$ cat src/rtl/mem_arbiter.sv
// mem_arbiter: grants one shared memory bus to the IF or MEM port, with MEM priority, IF anti-starvation and registered bus/status outputs
module mem_arbiter (
  input  logic        clk,
  input  logic        rst,
  input  logic        if_re,
  input  logic [31:0] if_addr,
  input  logic        mem_re,
  input  logic        mem_we,
  input  logic [31:0] mem_addr,
  input  logic [3:0]  mem_sel,
  input  logic [31:0] mem_wdata,
  output logic        bus_req,
  output logic        bus_we,
  output logic [31:0] bus_addr,
  output logic [3:0]  bus_sel,
  output logic [31:0] bus_wdata,
  input  logic        bus_ack,
  input  logic [31:0] bus_rdata,
  output logic [31:0] rdata_o,
  output logic [1:0]  busy_o,
  output logic [1:0]  done_o
);
  typedef enum logic [1:0] {IDLE, GRANT_IF, GRANT_MEM} state_t;
  state_t r_state;
  logic [2:0] r_starve;
  logic w_if_elig, w_mem_elig, w_pick_if, w_pick_mem;
  assign w_if_elig  = if_re & ~done_o[0];
  assign w_mem_elig = (mem_re | mem_we) & ~done_o[1];
  assign w_pick_if  = w_if_elig & (~w_mem_elig | (r_starve >= 3'd4));
  assign w_pick_mem = w_mem_elig & ~w_pick_if;
  always_ff @(posedge clk) begin
    if (rst) begin
      r_state   <= IDLE;
      r_starve  <= 3'd0;
      bus_req   <= 1'b0;
      bus_we    <= 1'b0;
      bus_addr  <= 32'd0;
      bus_sel   <= 4'd0;
      bus_wdata <= 32'd0;
      rdata_o   <= 32'd0;
      busy_o    <= 2'b00;
      done_o    <= 2'b00;
    end else begin
      done_o <= 2'b00;
      case (r_state)
        IDLE: begin
          if (w_pick_if) begin
            r_state   <= GRANT_IF;
            r_starve  <= 3'd0;
            bus_req   <= 1'b1;
            bus_we    <= 1'b0;
            bus_addr  <= if_addr;
            bus_sel   <= 4'hF;
            bus_wdata <= 32'd0;
            busy_o    <= 2'b01;
          end else if (w_pick_mem) begin
            r_state   <= GRANT_MEM;
            r_starve  <= if_re ? r_starve + 3'd1 : 3'd0;
            bus_req   <= 1'b1;
            bus_we    <= mem_we;
            bus_addr  <= mem_addr;
            bus_sel   <= mem_we ? mem_sel : 4'hF;
            bus_wdata <= mem_we ? mem_wdata : 32'd0;
            busy_o    <= 2'b10;
          end
        end
        default: begin
          if (bus_ack) begin
            r_state   <= IDLE;
            bus_req   <= 1'b0;
            bus_we    <= 1'b0;
            bus_addr  <= 32'd0;
            bus_sel   <= 4'd0;
            bus_wdata <= 32'd0;
            busy_o    <= 2'b00;
            done_o    <= {r_state == GRANT_MEM, r_state == GRANT_IF};
            rdata_o   <= bus_we ? rdata_o : bus_rdata;
          end
        end
      endcase
    end
  end
endmodule
$ cat config.mk
export PLATFORM = ihp-sg13g2
export DESIGN_NAME = mem_arbiter
export DESIGN_NICKNAME = d
export VERILOG_FILES = /design/src/rtl/mem_arbiter.sv
export SDC_FILE = /design/constraint.sdc
export NUM_CORES = 1
export LEC_CHECK = 0
export BUFFER_PORTS_ARGS = -buffer_cell sg13g2_buf_4
export CORE_MARGIN = 35
export CORE_UTILIZATION = 25
export CTS_CLUSTER_DIAMETER = 100
export DETAILED_ROUTE_END_ITERATION = 8
export PLACE_DENSITY = 0.54
export SLEW_MARGIN = 20
export SYNTH_ARGS = -nofsm -noshare
export SYNTH_HDL_FRONTEND = slang
export SYNTH_SLANG_ARGS = --single-unit
$ cat constraint.sdc
create_clock -name clk -period 1.3 [get_ports clk]
set_input_delay 0.26 -clock clk [delete_from_list [all_inputs] [get_ports clk]]
set_output_delay 0.26 -clock clk [all_outputs]
set_load 0.03 [all_outputs]
==> results of run 1 <==
-- synth_stat cells --
library cell | number | area share (%)
nor4_1 | 1 | 0.13
buf_4 | 3 | 0.50
or2_1 | 4 | 0.42
a22oi_1 | 29 | 3.6
tiehi | 1 | 0.084
nand2_1 | 133 | 11
inv_1 | 43 | 2.7
o21ai_1 | 41 | 4.3
nor2_2 | 1 | 0.13
nor2b_1 | 6 | 0.63
a21o_1 | 1 | 0.15
and2_1 | 1 | 0.11
nor4_2 | 1 | 0.25
dfrbpq_1 | 109 | 62
nor2_1 | 11 | 0.93
buf_1 | 23 | 1.9
nand2b_1 | 1 | 0.11
nand3_1 | 1 | 0.11
nand4_1 | 1 | 0.13
and3_1 | 1 | 0.15
nor3_1 | 10 | 1.1
mux2_1 | 7 | 1.5
nand3b_1 | 1 | 0.15
a21oi_1 | 67 | 7.0
buf_2 | 6 | 0.63
nand2_2 | 1 | 0.13
-- per-layer routing --
layer   part of all wire [%]  routed length [um]  vias to the layer above
Metal4                  0.70                 201                        0
Metal1                     -                   -                     2443
Metal5                     0                   0                        -
Metal3                    46               13150                       21
Metal2                    53               15350                     1951
-- worst max-delay path, cell delays in order, from the launching register on --
cell and delay, ps:
dfrbpq_1 180, or2_1 80, buf_1 130, mux2_1 220, buf_8 110, buf_1 110
nor2b_1 90, nor3_1 90
-- kinds of logic after synthesis --
group / count (synthesis) / share of synthesized area (%)
simple gates: 174 / 15.59
compound gates: 138 / 15.16
flops: 109 / 61.91
buf+inv: 75 / 5.785
mux: 7 / 1.473
other cells: 1 / 0.08415
-- final cells by class --
cell class                      instances  area (um^2)  share of cell area [%]
Inverter                               43        234.1                   1.654
Tie cell                              109        791.1                   5.590
Multi-Input combinational cell        319         2780                   19.64
Clock buffer                           17        749.3                   5.295
Clock inverter                          3        16.33                  0.1154
Sequential cell                       109         5340                   37.73
Timing Repair Buffer                  307         4242                   29.97
-- worst min path at each step --
stage	startpoint	end
floorplan	r_starve[1]	r_starve[1]
global placement	rdata_o[17]	rdata_o[17]
detailed placement	bus_sel[2]	bus_sel[2]
CTS	mem_wdata[9]	bus_wdata[9]
global route	mem_wdata[25]	bus_wdata[25]
finish	mem_wdata[13]	bus_wdata[13]
-- power by group through the flow --
stage,sequential [mW],clock (mW),combinational [mW]
2_1_floorplan,5.13,0,0.359
3_3_place_gp,4.95,0,1.31
3_5_place_dp,4.95,0,1.30
4_1_cts,4.91,2.92,1.31
5_1_grt,4.92,3.07,1.40
6_report,4.90,2.84,1.28
-- stage by stage --
step	std cells	power, mW	setup WS [ps]
global route	907	9.386	82.79
detailed placement	887	6.253	18.34
finish	907	9.027	148.6
floorplan	612	5.488	76.87
CTS	907	9.133	150.0
global placement	887	6.253	34.60
-- flip-flops by register name, summed over array words and instances (netlist names) --
name       cells
r_state        2
bus_wdata     32
bus_addr      32
r_starve       3
bus_we         1
bus_sel        4
done_o         2
bus_req        1
rdata_o       32
==> impl_metrics.toml, run 1 <==
[cells_and_area]
antenna_cells = 0
drive_above_1_share_pct = 32.30
fin_area_um2 = 14150
fill_cells = 2106
layout_common_cells = "buf_4, nand2_1, dfrbpq_1, tiehi, a21oi_1"
final_common_cell = "buf_4"
areaGrowthSynthToFinish_pct = 64.07
final_util_pct = 42.10
nets = 1044

[timing]
drv_slew = 0
worstMarginPinSlew_ps = 188.7
fin_worst_skew_ps = 19.98
fin_hold_ws_ps = 102.4
fin_tns_setup_ps = 0
rsz0062_at_grt = "no"
finalCritPeriodShare_pct = 88.57
max-slew-margin-rel_pct = 92.47
finalSetupViolCount = 0
finalCriticalPeriod_ps = 1151
fmax_mhz = 868.5
hold_viol = 0
drv_fanout = 1

[die]
placementRows = 48
ios = 244
taps = 0
floorplan.initialDensity_pct = 25.66
die_h_um = 255.8
dieArea_um2 = 65410
coreArea_um2 = 33620
die_w_um = 255.8

[drt]
drc = 0
ant_nets = 0
viasPerCell = 4.868
wire_per_inst_um = 31.64
dr.first_iter.drc_count = 184
drt_wl_total_mm = 28.70
dr_total_vias = 4415
first_pass_iters = 4

[setup_path]
arrival_ps = 1310
r2r_start = "r_state[1]"
worst_ep_required_time_ps = 1460
r2r_setup_slack_ps = 150
r2r-end = "bus_addr[29]"
start_kind = "register"
critPathMaxFanout = 8
crit_path_start = "r_state[1]"
endpoint_kind = "register"
worstRegToRegCells = 7
critPathCapture = "bus_addr[29]"
crit_type = "register to register"

[clock_network]
cts.repair.resized = 0
cts_setup_buffers = 0
numCtsBuffers = 17
tritoncts = "built"
h-tree-depth = 4
cts_hold_buf = 0
clock_latency_ps = 310
cts_root_buf = "buf_8"
clk_pin_slew_ps = 30
clockBufferDepth = 2
clock_sinks = 109

[pwr]
seq_power_share_pct = 54.3
pwr-share-comb_pct = 14.2
netSwitchingPower_mw = 1.723
powerDensity_nw_per_um2 = 637.9
irDropWorstVdd_v = 0.01049
internal_power_mw = 7.303
swShare_pct = 19.08
leakage_nw = 1318
clockPowerShare_pct = 31.5

[global_routing]
grt_util_metal2_pct = 14.05
grt_overflow_total = 0
grt.busiest_layer = "Metal2"
grt_usage_pct = 5.770
use_metal4_pct = 0
use_metal3_pct = 9.468
grt_pass1_wl_mm = 40.12
grt_max_degree = 17
grt_pass1_vias = 4864
antenna_found_initial = 0

[yosys]
synth_cell_types = 26
seq_area_frac_synth_pct = 61.91
syn_area_per_cell_um2 = 17.11
synth_seq_cells = 109
ys_warn_count = 1
synth_cells = 504
syn_area_um2 = 8626

[place]
place_area_um2 = 13390
io_buffers = 243
hpwl_mm = 24.81
gp_congestion = 0.5723

[hold_path]
whs_path_depth = 3
holdCritPathClass = "input pin to register"

[outcome]
violations = "max-fanout violations"
status = "finished with violations"

[job]
max_cap_violations = 0
Power figures use the tool's default switching activity.
==> run 2: changes to the inputs <==
--- a/config.mk
+++ b/config.mk
@@ -6,11 +6,12 @@
 export NUM_CORES = 1
 export LEC_CHECK = 0
 export BUFFER_PORTS_ARGS = -buffer_cell sg13g2_buf_4
+export CORE_ASPECT_RATIO = 1.5
 export CORE_MARGIN = 35
-export CORE_UTILIZATION = 25
+export CORE_UTILIZATION = 48
 export CTS_CLUSTER_DIAMETER = 100
 export DETAILED_ROUTE_END_ITERATION = 8
-export PLACE_DENSITY = 0.54
+export PLACE_DENSITY = 0.88
 export SLEW_MARGIN = 20
 export SYNTH_ARGS = -nofsm -noshare
 export SYNTH_HDL_FRONTEND = slang
==> impl_metrics.toml, run 2 (synthesis results as in run 1) <==
[pwr]
powerDensity_nw_per_um2 = 638.1
power_mw = 9.033
irDropWorstVdd_v = 0.01668
leakage_nw = 337.9

[cells_and_area]
areaGrowthSynthToFinish_pct = 64.11
final_util_pct = 81.83
antenna_cells = 0
top_regs = "bus_addr: 32 flops, bus_wdata: 32 flops, rdata_o: 32 flops"
final_common_cell = "buf_4"
multi_input_area_um2 = 2796
seqCellArea_um2 = 5342
layout_common_cells = "buf_4, nand2_1, tiehi"
nets = 1051
fill_cells = 622
drive_above_1_share_pct = 32.17

[timing]
finalSetupViolCount = 0
fin_worst_skew_ps = 6.770
hold_viol = 0
max-slew-margin-rel_pct = 90.62
worstMarginPinSlew_ps = 235.2
drv_fanout = 1
finalCritPeriodShare_pct = 96.82
fin_hold_ws_ps = 129.8
drv_slew = 0
finalCriticalPeriod_ps = 1259
fmax_mhz = 794.5

[setup_path]
endpoint_kind = "register"
worst_ep_required_time_ps = 1430
path_buf_inv = 5
critPathMaxStageDelay_ps = 210
r2r_start = "done_o[1]"
r2r_setup_slack_ps = 40
crit_slowest_cell = "dfrbpq_1"
critPathCapture = "bus_wdata[12]"
crit_family = "buffers and inverters"
crit_type = "register to register"
r2r-end = "bus_wdata[12]"
worstRegToRegCells = 9
crit_path_start = "done_o[1]"
start_kind = "register"
arrival_ps = 1390
critical_path.cell_chain = "inv_2 > a22oi_1 > buf_2 > nor4_2 > buf_8 > buf_4 > buf_4 > nand2_2 > o21ai_1"
cp_num_cells = 9
critPathMaxFanout = 5
cpMostUsedCell = "buf_4"

[drt]
viasPerCell = 5.612
wire_per_inst_um = 33.31
first_pass_iters = 5
ant_nets = 0
dr.first_iter.drc_count = 410
drt_wl_total_mm = 30.45
dr_total_vias = 5129
drc = 0

[die]
taps = 0
die_h_um = 234.2
coreArea_um2 = 17300
ios = 244
placementRows = 42
floorplan.initialDensity_pct = 49.86
dieArea_um2 = 42020
die_w_um = 179.5

[global_routing]
grt_pass1_vias = 4835
grt_max_degree = 17
antenna_found_initial = 0
grt_pass1_wl_mm = 41.42
grt_overflow_total = 0
grt_usage_pct = 9.395

[clock_network]
cts_root_buf = "buf_8"
clk_pin_slew_ps = 30
clock_sinks = 109
clockBufferDepth = 2
tritoncts = "built"
clock_latency_ps = 300
h-tree-depth = 4
numCtsBuffers = 17

[hold_path]
holdCritPathClass = "input pin to register"

[place]
io_buffers = 243
gp_congestion = 0.6067
hpwl_mm = 25.39

[outcome]
violations = "max-fanout violations"
status = "finished with violations"

[job]
max_cap_violations = 0
-- run 2: cell types whose count changed in the layout (fill, tap and decap cells not counted), moves of 2 or more --
cell    before  now
or2_2        0    2
buf_8       13   10
buf_4      247  245
nor2_2       1    3
nor2_1      11    9
or2_1        4    2
buf_1       34   48
buf_2       14   12
-- run 2: worst reg2reg max path, delay by kind of cell (launching register included) --
family / cells / stage delay, ps
compound gates: 2 / 180
buf+inv: 5 / 480
flops: 1 / 210
simple gates: 2 / 230
-- run 2: how the worst min path moves through the flow --
stage,from,endpoint,slack (ps),cells after the start
after floorplan,r_starve[1],r_starve[1],300,2
after global placement,r_state[0],done_o[1],290,1
after detailed placement,rdata_o[16],rdata_o[16],290,2
after CTS,mem_wdata[0],bus_wdata[0],110,3
after global routing,mem_wdata[6],bus_wdata[6],100,3
final,mem_wdata[27],bus_wdata[27],130,3
-- run 2: power breakdown --
group | internal [mW] | total (mW) | switching (mW)
combinational | 0.619 | 1.32 | 0.696
sequential | 4.83 | 4.92 | 0.0909
clock | 1.85 | 2.80 | 0.952
total | 7.29 | 9.03 | 1.74
-- run 2: stage by stage --
step | setup WS [ps] | area, um^2 | setup TNS [ps] | std cells
final | 41.40 | 14160 | 0 | 914
after global routing | -25.02 | 14160 | -112.2 | 914
after CTS | 0.6096 | 14050 | 0 | 904
after detailed placement | -165.8 | 13270 | -2895 | 883
after global placement | 2.721 | 13260 | 0 | 881
after floorplan | 76.87 | 9409 | 0 | 612
-- run 2: layout make-up --
class / count / share of cell area, %
multi-input cells: 319 / 19.75
tie cells: 109 / 5.588
clock buffers: 17 / 5.294
clock inverters: 3 / 0.1154
flip-flops and latches: 109 / 37.73
inverters: 43 / 1.666
repair buffers: 314 / 29.85
-- run 2: timing repair --
item,in CTS,in global routing
setup buffers,1,10
hold buffers,0,0
endpoints found under the setup margin,9,51
resized for setup,2,14
pin swaps,2,4
-- run 2: layer usage --
layer,vias to the layer above,wire (um),global-route usage (%)
Metal1,2465,-,-
Metal2,2398,16990,26.29
Metal3,266,11520,12.27
Metal4,0,1940,0.4488
Metal5,-,0,0
==> run 3: changes to the inputs <==
--- a/config.mk
+++ b/config.mk
@@ -12,6 +12,7 @@
 export CTS_CLUSTER_DIAMETER = 100
 export DETAILED_ROUTE_END_ITERATION = 8
 export PLACE_DENSITY = 0.88
+export RECOVER_POWER = 25
 export SLEW_MARGIN = 20
 export SYNTH_ARGS = -nofsm -noshare
 export SYNTH_HDL_FRONTEND = slang
==> impl_metrics.toml, run 3 (synthesis results as in run 1) <==
[cells_and_area]
nets = 1051
final_common_cell = "buf_4"
areaGrowthSynthToFinish_pct = 59.82
final_util_pct = 79.69
drive_above_1_share_pct = 26.59
fill_cells = 664
top_regs = "bus_addr: 32 flops, bus_wdata: 32 flops, rdata_o: 32 flops"
layout_common_cells = "buf_4, nand2_1, tiehi"
antenna_cells = 0

[drt]
dr_total_vias = 5152
drt_wl_total_mm = 30.41
first_pass_iters = 4
ant_nets = 0
viasPerCell = 5.637
wl_metal3_mm = 11.44
drc = 0
wl_metal4_mm = 2.007
dr.first_iter.drc_count = 350
wire_per_inst_um = 33.27
wl_metal2_mm = 16.96

[place]
hpwl_mm = 25.39
io_buffers = 243
gp_congestion = 0.6067
dp_slack_ps = -165.8

[clock_network]
cts_hold_buf = 0
clock_sinks = 109
tritoncts = "built"
cts_root_buf = "buf_8"
numCtsBuffers = 17
clock_latency_ps = 300
h-tree-depth = 4
clockBufferDepth = 2
clk_pin_slew_ps = 30

[outcome]
status = "finished with violations"
violations = "max-fanout violations"

[timing]
drv_slew = 0
setup_ws_ps = 45.58
finalCritPeriodShare_pct = 96.49
fmax_mhz = 797.2
hold_viol = 0
finalCriticalPeriod_ps = 1254
max-slew-margin-rel_pct = 90.15
fin_worst_skew_ps = 5.733
worstMarginPinSlew_ps = 247.1
finalSetupViolCount = 0
drv_fanout = 1

[die]
taps = 0
coreArea_um2 = 17300
die_h_um = 234.2
placementRows = 42
ios = 244
dieArea_um2 = 42020
die_w_um = 179.5
floorplan.initialDensity_pct = 49.86

[pwr]
irDropWorstVdd_v = 0.01853
internal_power_mw = 7.232
pwr-share-comb_pct = 14.0
leakage_nw = 346.3
seq_power_share_pct = 54.8
powerDensity_nw_per_um2 = 650.6
swShare_pct = 19.37
power_mw = 8.969
netSwitchingPower_mw = 1.737
clockPowerShare_pct = 31.2

[setup_path]
cpMostUsedCell = "buf_2"
crit_type = "register to register"
critical_path.cell_chain = "inv_2 > a22oi_1 > buf_2 > nor4_2 > buf_8 > buf_4 > buf_2 > nand2_1 > o21ai_1"
endpoint_kind = "register"
start_kind = "register"
worst_ep_required_time_ps = 1460
arrival_ps = 1410
crit_slowest_cell = "dfrbpq_1"
critPathMaxFanout = 8
critPathMaxStageDelay_ps = 210

[job]
max_cap_violations = 0

[global_routing]
grt_max_degree = 17
antenna_found_initial = 0
grt_usage_pct = 9.395
grt_pass1_wl_mm = 41.42
grt_pass1_vias = 4835
grt_overflow_total = 0

[hold_path]
holdCritPathClass = "input pin to register"
[run 3: cell types whose count changed in the layout (fill, tap and decap cells not counted)]
cell,change
buf_1,+51
buf_4,-51
[run 3: final cells by class]
cell class / instances / area, um^2 / area share (%)
sequential: 109 / 5342 / 38.75
tie: 109 / 791.1 / 5.738
inverter: 43 / 235.9 / 1.711
timing repair buffer: 314 / 3856 / 27.97
clock inverter: 3 / 16.33 / 0.1185
multi-input combinational: 319 / 2796 / 20.28
clock buffer: 17 / 749.3 / 5.436
[run 3: what timing repair did]
item                                    CTS  global route
setup buffers                             1            10
resized for setup                         2            14
pin swaps                                 2             4
endpoints found under the setup margin    9            51
[run 3: power groups by stage]
stage / registers [mW] / logic, mW / clock network (mW)
global route: 4.92 / 1.35 / 2.96
global placement: 4.94 / 1.24 / 0
floorplan: 5.13 / 0.359 / 0
detailed placement: 4.96 / 1.28 / 0
finish: 4.91 / 1.26 / 2.80
CTS: 4.92 / 1.30 / 2.83
[run 3: per-layer routing]
metal	part of all wire, %	global-route usage, %	vias up
Metal5	0	0	-
Metal4	6.6	0.4488	0
Metal2	56	26.29	2403
Metal1	-	-	2468
Metal3	38	12.27	281
[run 3: through the flow]
| step | setup TNS, ps | cells | instance area [um^2] | hold slack [ps] |
|---|---|---|---|---|
| detailed placement | -2895 | 883 | 13270 | 293.4 |
| floorplan | 0 | 612 | 9409 | 295.8 |
| global route | -112.2 | 914 | 13790 | 102.0 |
| CTS | 0 | 904 | 14050 | 105.8 |
| finish | 0 | 914 | 13790 | 129.0 |
| global placement | 0 | 881 | 13260 | 287.7 |
[run 3: worst paths after layout]
check,cells after the start,slack (ps),to,from
worst max-delay path,9,50,bus_wdata[24],done_o[1]
worst min-delay path,3,130,bus_wdata[27],mem_wdata[27]
worst min register to register,2,300,rdata_o[10],rdata_o[10]
worst max register to register,9,50,bus_wdata[24],done_o[1]
[run 3: worst max-delay path, delay by kind of cell, from the launching register on]
kind / cells / cell delay (ps)
compound gates: 2 / 150
buf+inv: 5 / 510
simple gates: 2 / 260
flops: 1 / 210
